## config.mk

```make
export PLATFORM = asap7
export DESIGN_NAME = mem_arbiter
export DESIGN_NICKNAME = d
export VERILOG_FILES = /design/src/rtl/mem_arbiter.sv
export SDC_FILE = /design/constraint.sdc
export NUM_CORES = 1
export LEC_CHECK = 0
export BUFFER_PORTS_ARGS = -buffer_cell BUFx4_ASAP7_75t_R
export CAP_MARGIN = 20
export CORE_UTILIZATION = 45
export CORNER = BC
export CTS_CLUSTER_DIAMETER = 40
export DETAILED_ROUTE_END_ITERATION = 10
export MAX_ROUTING_LAYER = M5
export PLACE_DENSITY = 0.76
export SLEW_MARGIN = 15
export SYNTH_ARGS = -nofsm -noshare
export SYNTH_HDL_FRONTEND = slang
export SYNTH_SLANG_ARGS = --single-unit
```

## constraint.sdc

```tcl
# times in ps, capacitances in fF
create_clock -name clk -period 169 [get_ports clk]
set_input_delay 25.35 -clock clk [delete_from_list [all_inputs] [get_ports clk]]
set_output_delay 25.35 -clock clk [all_outputs]
set_load 1 [all_outputs]
```

## src/rtl/mem_arbiter.sv

```systemverilog
// mem_arbiter: shares one memory read port between the fetch (IF) and the
// load/store (LS) requesters.
//
// Handshake: a requester raises *_rd_enable with a stable address and holds
// it until its *_rd_ready pulses for one cycle, qualifying *_rd_data. Toward
// memory, mem_rd_enable is a level held from grant until mem_rd_ready is
// sampled high; mem_rd_ready qualifies mem_rd_data on that same edge.
//
// Configuration macro ARB_ROUND_ROBIN_EN: when defined, simultaneous
// requests alternate via a last-grant register (reset to IF, so LS takes
// the first tie). When undefined, LS always wins a tie.
//
// While a ready pulse is on the outputs, no new grant is made. A requester
// that only drops its enable once it has seen ready is therefore never
// served twice for one request.

`ifndef ADDR_SIZE
`define ADDR_SIZE 31
`endif
`ifndef INSTR_SIZE
`define INSTR_SIZE 31
`endif

module mem_arbiter (
    input  logic                 clk,
    input  logic                 reset,
    input  logic                 if_rd_enable,
    input  logic [`ADDR_SIZE:0]  if_rd_addr,
    output logic                 if_rd_ready,
    output logic [`INSTR_SIZE:0] if_rd_data,
    input  logic                 ls_rd_enable,
    input  logic [`ADDR_SIZE:0]  ls_rd_addr,
    output logic                 ls_rd_ready,
    output logic [`INSTR_SIZE:0] ls_rd_data,
    input  logic                 flush,
    output logic                 mem_rd_enable,
    output logic [`ADDR_SIZE:0]  mem_rd_addr,
    input  logic                 mem_rd_ready,
    input  logic [`INSTR_SIZE:0] mem_rd_data,
    output logic                 busy
);

    typedef enum logic [1:0] {
        IDLE     = 2'd0,
        GRANT_IF = 2'd1,
        GRANT_LS = 2'd2,
        DRAIN    = 2'd3
    } state_e;

    state_e               state_q, state_d;
    logic                 mem_rd_enable_q, mem_rd_enable_d;
    logic [`ADDR_SIZE:0]  mem_rd_addr_q, mem_rd_addr_d;
    logic                 if_rd_ready_q, if_rd_ready_d;
    logic                 ls_rd_ready_q, ls_rd_ready_d;
    logic [`INSTR_SIZE:0] if_rd_data_q, if_rd_data_d;
    logic [`INSTR_SIZE:0] ls_rd_data_q, ls_rd_data_d;
    logic                 if_req, ls_req, pick_ls;
`ifdef ARB_ROUND_ROBIN_EN
    // 0 = IF was granted last, 1 = LS was granted last
    logic                 last_ls_q, last_ls_d;
`endif

    // Next-state and output computation for the arbitration FSM
    always_comb begin
        state_d         = state_q;
        mem_rd_enable_d = mem_rd_enable_q;
        mem_rd_addr_d   = mem_rd_addr_q;
        if_rd_ready_d   = 1'b0;
        ls_rd_ready_d   = 1'b0;
        if_rd_data_d    = if_rd_data_q;
        ls_rd_data_d    = ls_rd_data_q;
`ifdef ARB_ROUND_ROBIN_EN
        last_ls_d       = last_ls_q;
`endif
        // No grant while a ready pulse is still being presented
        if_req  = if_rd_enable && !flush && !if_rd_ready_q && !ls_rd_ready_q;
        ls_req  = ls_rd_enable && !if_rd_ready_q && !ls_rd_ready_q;
`ifdef ARB_ROUND_ROBIN_EN
        pick_ls = ls_req && (!if_req || !last_ls_q);
`else
        pick_ls = ls_req;
`endif

        case (state_q)
            IDLE: begin
                if (pick_ls) begin
                    state_d         = GRANT_LS;
                    mem_rd_enable_d = 1'b1;
                    mem_rd_addr_d   = ls_rd_addr;
`ifdef ARB_ROUND_ROBIN_EN
                    last_ls_d       = 1'b1;
`endif
                end else if (if_req) begin
                    state_d         = GRANT_IF;
                    mem_rd_enable_d = 1'b1;
                    mem_rd_addr_d   = if_rd_addr;
`ifdef ARB_ROUND_ROBIN_EN
                    last_ls_d       = 1'b0;
`endif
                end
            end
            GRANT_IF: begin
                if (flush) begin
                    // Fetch abandoned: memory must still complete the read
                    if (mem_rd_ready) begin
                        state_d         = IDLE;
                        mem_rd_enable_d = 1'b0;
                    end else begin
                        state_d = DRAIN;
                    end
                end else if (mem_rd_ready) begin
                    state_d         = IDLE;
                    mem_rd_enable_d = 1'b0;
                    if_rd_ready_d   = 1'b1;
                    if_rd_data_d    = mem_rd_data;
                end
            end
            GRANT_LS: begin
                if (mem_rd_ready) begin
                    state_d         = IDLE;
                    mem_rd_enable_d = 1'b0;
                    ls_rd_ready_d   = 1'b1;
                    ls_rd_data_d    = mem_rd_data;
                end
            end
            DRAIN: begin
                if (mem_rd_ready) begin
                    state_d         = IDLE;
                    mem_rd_enable_d = 1'b0;
                end
            end
            default: state_d = IDLE;
        endcase
    end

    // State and output registers, cleared asynchronously
    always_ff @(posedge clk or negedge reset) begin
        if (!reset) begin
            state_q         <= IDLE;
            mem_rd_enable_q <= 1'b0;
            mem_rd_addr_q   <= '0;
            if_rd_ready_q   <= 1'b0;
            ls_rd_ready_q   <= 1'b0;
            if_rd_data_q    <= '0;
            ls_rd_data_q    <= '0;
`ifdef ARB_ROUND_ROBIN_EN
            last_ls_q       <= 1'b0;
`endif
        end else begin
            state_q         <= state_d;
            mem_rd_enable_q <= mem_rd_enable_d;
            mem_rd_addr_q   <= mem_rd_addr_d;
            if_rd_ready_q   <= if_rd_ready_d;
            ls_rd_ready_q   <= ls_rd_ready_d;
            if_rd_data_q    <= if_rd_data_d;
            ls_rd_data_q    <= ls_rd_data_d;
`ifdef ARB_ROUND_ROBIN_EN
            last_ls_q       <= last_ls_d;
`endif
        end
    end

    assign mem_rd_enable = mem_rd_enable_q;
    assign mem_rd_addr   = mem_rd_addr_q;
    assign if_rd_ready   = if_rd_ready_q;
    assign ls_rd_ready   = ls_rd_ready_q;
    assign if_rd_data    = if_rd_data_q;
    assign ls_rd_data    = ls_rd_data_q;
    assign busy          = (state_q != IDLE);

endmodule
```

After elaboration in Yosys (flattened, before gate mapping)
Cells that the tools add are included.
{"block": "totals", "reg_bits": 101, "input_bits": 102, "output_inout_bits": 100, "wordCells": 46}
{"block": "classes", "eq_ne": 5, "n_mux": 16, "bitwise_logic": 1, "n_reduce_logical": 17}
{"op": "$mux 32", "n": 2}
{"op": "$mux 2", "n": 5}
{"op": "$mux 1", "n": 7}
{"op": "$pmux 2 s3", "n": 1}
{"op": "$reduce_and 2->1", "n": 3}
{"op": "$logic_and 1x1->1", "n": 5}
{"op": "$eq 2x2->1 const B", "n": 2}
{"op": "$reduce_bool 2->1", "n": 2}
{"op": "$logic_not 1->1", "n": 3}
{"op": "$ne 3x3->1 const B", "n": 1}
{"op": "$reduce_and 3->1", "n": 1}
{"op": "$reduce_or 3->1", "n": 1}
{"op": "$eq 2x1->1 const B", "n": 1}
{"op": "$logic_not 2->1", "n": 1}
{"op": "$ne 2x1->1 const B", "n": 1}
{"op": "$pmux 1 s2", "n": 1}
{"op": "$reduce_or 2->1", "n": 1}
{"op": "$not 1->1", "n": 1}

Longest topological paths before layout
Gate-level depths: netlist (run 1).
{"block": "logic_depth", "depth_word": 7, "mapped_depth": 6, "depth_no_buf": 4}

Worst setup path after synthesis (run 1)
Ideal clock, no wire load.
{"block": "synth_timing", "path_type": "register -> register", "startpoint": "register state_q[0]", "endpoint": "register mem_rd_addr_q[23] (netlist: mem_rd_addr[23])", "setup_time_ps": 5.9, "t_arrival_ps": 179.4, "required_time_ps": 163.1, "slack_ps": -16.3, "path_stages_with_launch": 7, "n_path_buf": 2, "synth_period_minus_slack_ps": 185.3, "cell_sequence": "DFFASRHQNx1 > AND4x1 > BUFx6f > INVx2 > OR4x2 > BUFx6f > OA211x2"}
{"block": "synth_via", "elab_chain_cells": 2}
{"item": "from (decl)", "line_no": "50", "source": "state_e state_q, state_d;"}
{"item": "from (signal assigned)", "line_no": "150", "source": "state_q <= state_d;"}
{"item": "$logic_not 2->1", "line_no": "84", "source": "case (state_q)"}
{"item": "$reduce_and 2->1 (no line)"}
{"item": "to (signal assigned)", "line_no": "152", "source": "mem_rd_addr_q <= mem_rd_addr_d;"}
{"item": "to (decl)", "line_no": "52", "source": "logic [`ADDR_SIZE:0] mem_rd_addr_q, mem_rd_addr_d;"}
Every way passes these cells.
A chain may end at the register's enable or synchronous reset.

Worst setup path after layout (run 1)
{"block": "layout_timing", "startpoint": "register state_q[0]", "endpoint": "register if_rd_data_q[2] (netlist: if_rd_data[2])"}
{"block": "layout_via", "elab_chain_cells": 2}
{"item": "$eq 2x1->1", "line_no": "84"}
{"item": "$reduce_and 3->1 (no line)"}
{"item": "to (signal assigned)", "line_no": "155", "source": "if_rd_data_q <= if_rd_data_d;"}
{"item": "to (decl)", "line_no": "55", "source": "logic [`INSTR_SIZE:0] if_rd_data_q, if_rd_data_d;"}
Every way passes these cells.

==> metrics.csv, run 1 <==
stage;metric;value;unit
outcome;status;complete, but fails checks;
outcome;failing checks;negative setup slack;
synth;cells after synthesis;470;
timing;crit path time final;173;ps
global_routing;GRT Residual Overflow;0;
routing;Iter 0 DRT Violations;97;
min_path;Worst Hold Path EP;ls_rd_data[14];
power;Comb pwr share;0.498;
setup_path;r2r startpoint;state_q[0];
power;sequential fraction of design power;0.380;
timing;WHS;5.11;ps
timing;fin. max-slew vios;0;
routing;DRC Markers;0;
clock_tree;CTS clock-pin slew for the worst setup and hold paths;21;ps
routing;total vias in the final route;5587;
die;core area;144;sq um
die;Die Y;14.2;um
power;P_sw;1440;uW
power;Internal;3380;uW
global_routing;vias in the first global route;5546;
setup_path;arrival time at the worst endpoint;217;ps
power;Clk network pwr share;0.122;
setup_path;startpoint types;flop;
flow_run;Max Cap Violations;0;
place;Place WS;3.54;ps
timing;normalized max-slew margin;0.797;
min_path;HP Start;mem_rd_data[14];
finish;layout cell share with drive strength beyond 1;0.448;
synth;post-synthesis sequential area ratio;0.572;
die;Rows;44;
routing;length of the first detailed-routing pass in iterations;4;
synth;Synth Warn #;1;
min_path;Hold Crit Depth;3;
power;Leakage Power;0.0536;uW
clock_tree;Clock Tree Root;BUFx4;
finish;final cell count without fillers;942;
global_routing;aggregate global-route resource usage;0.135;
place;Detailed Place HPWL;1260;um
timing;RSZ-0062 raised after global routing;true;
synth;Syn Area/Cell;0.142;sq um
die;Starting Density;0.464;
routing;final wirelength;1680;um
clock_tree;H-tree depth;3;
timing;f_max;5.79;GHz
die;Die Wd;14.2;um
clock_tree;CTS tree;done;
timing;Clock Skews;2.65;ps
synth;cell area after synthesis;67.0;sq um
power;VDD IR max;10.7;mV
synth;Synth cell types;17;
power;PwrDens;46900;nW/um^2
power;Net Sw Frac;0.299;
timing;Fin. Hold Viols;0;
setup_path;cells on worst reg2reg path;6;
clock_tree;clk sinks;101;
timing;crit share post-route;1.02;
global_routing;first-pass GRT wire length;2640;um
timing;PnR worst setup slack;-3.59;ps
min_path;Worst Hold Class;in2reg;
routing;post-route antenna net violation count;0;
setup_path;worst reg-to-reg setup slack;-4;ps
timing;worst slew pin tran;65.0;ps
place;placed cell area;94.7;sq um
place;gpl congestion;0.638;
setup_path;Worst Path Required;213;ps
finish;Layout area overhead;53.8;%
setup_path;reg2reg end;if_rd_data[2];
routing;routed vias/inst;5.93;
routing;detailed-route wire length per cell;1.78;um
global_routing;largest net degree at the start of global routing;31;
setup_path;WS Path Type;reg2reg;
clock_tree;clock buffer depth;2;
finish;Nets;951;
synth;register bit total from synthesis;101;
clock_tree;CTS Buf Count;9;
place;I/O Buffers;201;
finish;Post-Layout Inst Area;103;sq um
die;I/O pin total;202;
finish;Inserted Diodes;0;
place;Cells after DPL;853;
setup_path;Worst setup EP type;flop;
timing;Final setup viols;9;
setup_path;CP max FO;30;
clock_tree;Clk Latency, worst-skew pair;48;ps
die;die area;202;sq um
==> state kept, by name (all words and copies together), names as in the netlist <==
name	flops
if_rd_data	32
ls_rd_data	32
mem_rd_addr	32
state_q	2
if_rd_ready	1
ls_rd_ready	1
mem_rd_enable	1
==> worst max-delay path by stage <==
stage / startpoint / to / slack [ps] / cells after the start
2_1_floorplan: state_q[0] / mem_rd_addr[23] / -13 / 6
3_3_place_gp: state_q[1] / mem_rd_addr[30] / 5 / 5
3_5_place_dp: state_q[0] / if_rd_data[15] / 4 / 6
4_1_cts: state_q[0] / ls_rd_data[7] / -0.5 / 5
5_1_grt: if_rd_ready / mem_rd_addr[23] / -4 / 5
6_report: state_q[0] / if_rd_data[2] / -4 / 6
==> worst max-delay path: stages, from the launching register on <==
cell and delay [ps]:
DFFASRHQNx1 46, BUFx3 20, INVx1 7, AND4x2 34, BUFx12f 18, NOR2x1 12
AO21x1 18
==> cells by family after synthesis <==
kind of cell    count (synthesis)  synth area share
simple gates                  102             0.134
flops                         101             0.572
buf+inv                       132             0.103
other cells                     1          0.000653
compound gates                134             0.191
==> final cells by class <==
| class | instances | area (sq um) |
|---|---|---|
| inverters | 105 | 4.61 |
| multi-input cells | 236 | 22.0 |
| flip-flops and latches | 101 | 38.3 |
| clock inverters | 1 | 0.102 |
| well taps | 88 | 2.57 |
| fillers | 747 | 41.4 |
| tie cells | 101 | 4.42 |
| clock buffers | 15 | 1.98 |
| repair buffers | 295 | 29.0 |
==> cells in the final DEF, fill, tap and decap left out, types with 3 or more instances in the layout <==
cell type / instances
TIEHIx1: 101
INVx1: 104
BUFx6f: 10
BUFx4: 209
BUFx3: 11
BUFx8: 3
AO21x1: 97
NOR2x1: 63
BUFx12f: 4
OR2x2: 32
DFFASRHQNx1: 101
BUFx2: 70
OA211x2: 32
==> power groups by stage <==
stage | combinational, uW | sequential [uW] | clock (uW)
final | 2400 | 1840 | 588
after global routing | 2510 | 1860 | 618
after CTS | 2390 | 1840 | 595
after detailed placement | 2330 | 1870 | 0
after global placement | 2310 | 1860 | 0
after floorplan | 1290 | 1840 | 0
==> synth_stat cells <==
cell / n / area (sq um)
AND3x1: 1 / 0.0875
BUFx6f: 4 / 0.583
TIEHIx1: 1 / 0.0437
OA21x2: 2 / 0.204
INVx2: 1 / 0.0583
OR2x2: 32 / 2.80
DFFASRHQNx1: 101 / 38.3
OR4x2: 1 / 0.117
NAND2x1: 3 / 0.262
AO21x1: 97 / 8.49
OA211x2: 32 / 3.73
NOR2x1: 63 / 5.51
INVx1: 104 / 4.55
AOI21x1: 1 / 0.117
AND4x1: 2 / 0.204
BUFx2: 23 / 1.68
OAI21x1: 2 / 0.233
==> routing by layer <==
layer	GRT usage	wire length, um	up-vias
M7	-	0	-
M6	-	0	0
M5	0.0492	115	0
M4	0.0395	208	125
M3	0.208	807	430
M2	0.215	550	2922
M1	-	-	2110
==> per-stage QoR <==
step	util	TNS, ps	power (uW)
4_1_cts	0.708	-1.58	4820
2_1_floorplan	-	-354	3130
6_report	0.713	-16.0	4830
3_3_place_gp	0.656	0	4160
3_5_place_dp	0.656	0	4200
5_1_grt	0.713	-41.0	4990
==> repair_timing <==
| action | CTS | global route |
|---|---|---|
| cloned | 0 | 1 |
| resized for setup | 4 | 10 |
| hold endpoints to repair | 125 | 0 |
| endpoints found under the setup margin | 1 | 84 |
| hold buffers | 69 | 0 |
| pin swaps | 1 | 5 |
| setup buffers | 2 | 1 |
(Power assumes the default switching activity.)
==> inputs of run 2 (changes only) <==
clock period = 150 ps   (was 169 ps; I/O delays follow)
==> metrics.csv, run 2 (synthesis results as in run 1) <==
stage;metric;value;unit
routing;detailed-route wire length per cell;1.83;um
timing;crit path time final;169;ps
finish;Nets;1031;
min_path;Worst Hold Path EP;ls_rd_data[27];
timing;f_max;5.90;GHz
place;Place WS;-16.1;ps
power;VDD IR max;13.7;mV
finish;commonest non-fill, non-tap cell in the layout;BUFx4;
setup_path;worst reg-to-reg setup slack;-19;ps
die;Die Y;14.2;um
die;I/O pin total;202;
global_routing;vias in the first global route;5802;
timing;Setup TNS;-1288;ps
timing;crit share post-route;1.13;
setup_path;CP max FO;7;
routing;length of the first detailed-routing pass in iterations;4;
outcome;failing checks;negative setup slack;
finish;final core occ;0.776;
die;die area;202;sq um
power;Clk network pwr share;0.091;
clock_tree;clk sinks;101;
finish;final cell count without fillers;1021;
setup_path;startpoint types;flop;
power;Leakage Power;0.0625;uW
min_path;HP Start;mem_rd_data[27];
routing;DRC Markers;0;
min_path;Hold Crit Depth;3;
timing;RSZ-0062 raised after global routing;true;
routing;post-route antenna net violation count;0;
die;Die Wd;14.2;um
power;sequential fraction of design power;0.347;
setup_path;reg2reg end;if_rd_data[21];
place;gpl congestion;0.621;
die;Starting Density;0.464;
clock_tree;CTS tree;done;
routing;final wirelength;1870;um
setup_path;Worst setup EP type;flop;
finish;multi-input logic area;23.3;sq um
place;I/O Buffers;201;
finish;Layout area overhead;67.4;%
finish;fill cell count;672;
power;P_sw;1810;uW
power;Comb pwr share;0.562;
finish;most frequent cells in the layout;BUFx4 (193), DFFASRHQNx1 (101), TIEHIx1 (101), INVx1 (100), AO21x1 (97);
setup_path;WS Path Type;reg2reg;
power;Net Sw Frac;0.308;
timing;worst slew pin tran;50.8;ps
finish;layout cell share with drive strength beyond 1;0.524;
flow_run;Max Cap Violations;0;
finish;Inserted Diodes;0;
clock_tree;CTS clock-pin slew for the worst setup and hold paths;22;ps
setup_path;arrival time at the worst endpoint;214;ps
timing;fin. max-slew vios;0;
clock_tree;Clk Latency, worst-skew pair;49;ps
timing;Clock Skews;3.32;ps
place;Cells after DPL;859;
global_routing;largest net degree at the start of global routing;27;
timing;PnR worst setup slack;-19.5;ps
min_path;Worst Hold Class;in2reg;
clock_tree;CTS Buf Count;9;
power;Internal;4070;uW
finish;register cell area after layout;38.3;sq um
clock_tree;Clock Tree Root;BUFx4;
clock_tree;H-tree depth;3;
setup_path;r2r startpoint;state_q[0];
global_routing;aggregate global-route resource usage;0.144;
routing;routed vias/inst;5.95;
place;Detailed Place HPWL;1300;um
global_routing;GRT Residual Overflow;0;
timing;Final setup viols;100;
die;Rows;44;
power;PwrDens;52400;nW/um^2
die;core area;144;sq um
clock_tree;clock buffer depth;2;
setup_path;cells on worst reg2reg path;7;
routing;total vias in the final route;6071;
outcome;status;complete, but fails checks;
timing;Fin. Hold Viols;0;
timing;normalized max-slew margin;0.841;
setup_path;Worst Path Required;195;ps
routing;Iter 0 DRT Violations;99;
global_routing;first-pass GRT wire length;2810;um
-- run 2: cell count changes in the layout (fill, tap and decap cells not counted), moves of 11 or more --
cell	delta
BUFx3	+51
NOR2x1	-23
NOR2x2	+23
BUFx2	+17
BUFx4	-16
BUFx4f	+14
BUFx6f	+11
-- run 2: repair_timing --
action	4_1_cts	5_1_grt
hold buffers	70	15
resized for setup	41	29
pin swaps	14	9
cloned	5	4
hold endpoints to repair	113	17
endpoints found under the setup margin	120	140
setup buffers	27	27
-- run 2: area by class of cell --
class / count / area share
Inverter: 105 / 0.0416
Timing Repair Buffer: 375 / 0.333
Clock inverter: 3 / 0.00234
Multi-Input combinational cell: 236 / 0.208
Tap cell: 88 / 0.0229
Tie cell: 101 / 0.0394
Sequential cell: 101 / 0.342
Clock buffer: 12 / 0.0111
-- run 2: power by group through the flow --
stage / logic (uW) / registers [uW] / clock network [uW]
2_1_floorplan: 1520 / 2110 / 0
5_1_grt: 3430 / 2060 / 569
6_report: 3300 / 2040 / 536
3_5_place_dp: 2670 / 2150 / 0
4_1_cts: 3010 / 2050 / 539
3_3_place_gp: 2640 / 2140 / 0
-- run 2: through the flow --
stage	power, uW	instance area (sq um)	hold slack, ps
floorplan	3630	73.4	5.60
global placement	4780	96.4	31.2
detailed placement	4820	96.4	31.3
CTS	5600	108	0.230
global route	6060	112	-0.476
finish	5870	112	1.45
-- run 2: how the worst max path moves through the flow --
stage                           start              end  slack [ps]  cells after the start
final                      state_q[0]   if_rd_data[21]         -19                      7
after global routing      if_rd_ready   mem_rd_addr[5]         -22                      5
after CTS                  state_q[0]   mem_rd_addr[4]         -16                      5
after detailed placement   state_q[0]   mem_rd_addr[4]         -16                      5
after global placement    if_rd_ready  mem_rd_addr[26]         -13                      5
after floorplan            state_q[0]  mem_rd_addr[23]         -31                      6
-- run 2: worst max-delay path, cell delays in order (launching register included) --
cell and delay [ps]:
DFFASRHQNx1 47, BUFx3 21, INVx2 6, AND4x2 32
BUFx6f 19, BUFx12f 16, NOR2x2 7, AO21x1 17
-- run 2: per-layer routing --
metal	part of all wire	global-route usage	wire [um]
M3	0.49	0.225	920
M2	0.30	0.221	569
M7	0	-	0
M5	0.062	0.0452	116
M4	0.14	0.0505	265
M6	0	-	0
==> inputs of run 3 (changes only) <==
BUFFER_PORTS_ARGS = -buffer_cell BUFx2_ASAP7_75t_R   (was -buffer_cell BUFx4_ASAP7_75t_R)
==> metrics.csv, run 3 (synthesis results as in run 1) <==
stage;metric;value;unit
outcome;status;complete, but fails checks;
outcome;failing checks;negative setup slack;
global_routing;vias in the first global route;5757;
die;Rows;44;
timing;f_max;5.83;GHz
finish;Layout area overhead;65.7;%
die;Die Y;14.2;um
timing;crit share post-route;1.14;
routing;M4 WL;261;um
timing;PnR worst setup slack;-21.5;ps
power;Internal;3880;uW
setup_path;cells on worst reg2reg path;6;
clock_tree;clock buffer depth;2;
die;Starting Density;0.464;
power;sequential fraction of design power;0.370;
finish;commonest non-fill, non-tap cell in the layout;BUFx2;
global_routing;routing usage on M3;0.219;
clock_tree;Clock Tree Root;BUFx4;
die;die area;202;sq um
global_routing;GRT Max-Usage Layer;M2;
clock_tree;CTS clock-pin slew for the worst setup and hold paths;22;ps
routing;total vias in the final route;6127;
finish;most frequent cells in the layout;BUFx2 (268), INVx1 (103), DFFASRHQNx1 (101), TIEHIx1 (101), AO21x1 (97);
global_routing;GRT Residual Overflow;0;
clock_tree;Clk Latency, worst-skew pair;49;ps
routing;DRC Markers;0;
power;Pwr Total;5780;uW
timing;fin. max-slew vios;0;
power;Comb pwr share;0.518;
setup_path;Setup crit start;if_rd_ready;
power;VDD IR max;12.4;mV
min_path;Hold Crit Depth;3;
timing;RSZ-0062 raised after global routing;true;
power;Net Sw Frac;0.328;
flow_run;Max Cap Violations;0;
global_routing;first-pass GRT wire length;2760;um
routing;DRT M2 WL;589;um
routing;routed vias/inst;5.97;
setup_path;worst reg-to-reg setup slack;-22;ps
min_path;HP Start;if_rd_addr[1];
setup_path;CP max FO;17;
power;P_sw;1890;uW
setup_path;WS Path Type;reg2reg;
finish;Inserted Diodes;0;
timing;Final setup viols;102;
timing;crit path time final;172;ps
power;PwrDens;52100;nW/um^2
setup_path;arrival time at the worst endpoint;216;ps
timing;Fin. Hold Viols;0;
die;I/O pin total;202;
power;Clk network pwr share;0.112;
timing;Clock Skews;4.01;ps
routing;final wirelength;1920;um
place;placed cell area;90.8;sq um
global_routing;largest net degree at the start of global routing;32;
clock_tree;clk sinks;101;
place;gpl congestion;0.618;
finish;final cell count without fillers;1026;
timing;worst slew pin tran;42.7;ps
clock_tree;CTS Buf Count;9;
setup_path;startpoint types;flop;
setup_path;Worst setup EP type;flop;
finish;Nets;1035;
routing;length of the first detailed-routing pass in iterations;4;
routing;M3 Routed Length;966;um
global_routing;aggregate global-route resource usage;0.140;
routing;post-route antenna net violation count;0;
place;Cells after DPL;855;
die;core area;144;sq um
clock_tree;H-tree depth;3;
routing;Iter 0 DRT Violations;140;
place;Detailed Place HPWL;1250;um
die;Die Wd;14.2;um
setup_path;r2r startpoint;if_rd_ready;
setup_path;Worst Path Required;194;ps
timing;normalized max-slew margin;0.867;
global_routing;M2 usage;0.226;
routing;detailed-route wire length per cell;1.87;um
power;Leakage Power;0.0609;uW
global_routing;M4 Use GR;0.0435;
finish;Post-Layout Inst Area;111;sq um
place;I/O Buffers;201;
finish;layout cell share with drive strength beyond 1;0.563;
min_path;Worst Hold Class;in2reg;
clock_tree;CTS tree;done;
-- run 3: worst paths after layout --
path                             endpoint
setup / recovery           mem_rd_addr[5]
hold / removal             mem_rd_addr[1]
setup reg to reg           mem_rd_addr[5]
hold reg to reg            if_rd_data[30]
max in group asynchronous  ls_rd_data[26]
min in group asynchronous  if_rd_data[14]
-- run 3: critical path, cell delays in order, from the launching register on --
cell and delay (ps):
DFFASRHQNx1 47, AND4x2 33, BUFx6f 15, NAND2x2 7
BUFx6f 17, OR2x2 18, OA211x2 26
-- run 3: what timing repair did --
action	in CTS	in global routing
gates cloned	6	9
hold buffers	99	9
resized for setup	24	108
pin swaps	16	41
setup endpoints to repair	103	119
setup buffers	9	26
hold endpoints to repair	109	9
-- run 3: area by class of cell --
type,count,area (sq um)
clock inverter,2,0.146
fill,610,33.4
tie,101,4.42
inverter,105,4.62
timing repair buffer,379,33.6
multi-input combinational,236,25.5
sequential,101,38.3
tap,88,2.57
clock buffer,14,1.85
-- run 3: power groups by stage --
stage | combinational (uW) | sequential [uW] | clock (uW)
after global placement | 2280 | 2140 | 0
after CTS | 2470 | 2110 | 651
after global routing | 3110 | 2160 | 680
after detailed placement | 2300 | 2150 | 0
after floorplan | 1520 | 2110 | 0
final | 2990 | 2140 | 646
-- run 3: stage by stage --
stage	hold WS, ps	setup WS (ps)	setup TNS, ps	util
floorplan	5.60	-31.4	-1172	-
global placement	30.5	-14.3	-985	0.629
detailed placement	31.1	-13.8	-1024	0.629
CTS	1.15	-21.0	-1379	0.713
global route	-0.118	-27.3	-2144	0.769
finish	2.82	-21.5	-1764	0.769
-- run 3: per-layer routing --
metal | vias to the layer above | part of all wire
M5 | 0 | 0.051
M2 | 3207 | 0.31
M7 | - | 0
M4 | 118 | 0.14
M1 | 2278 | -
M6 | 0 | 0
M3 | 524 | 0.50
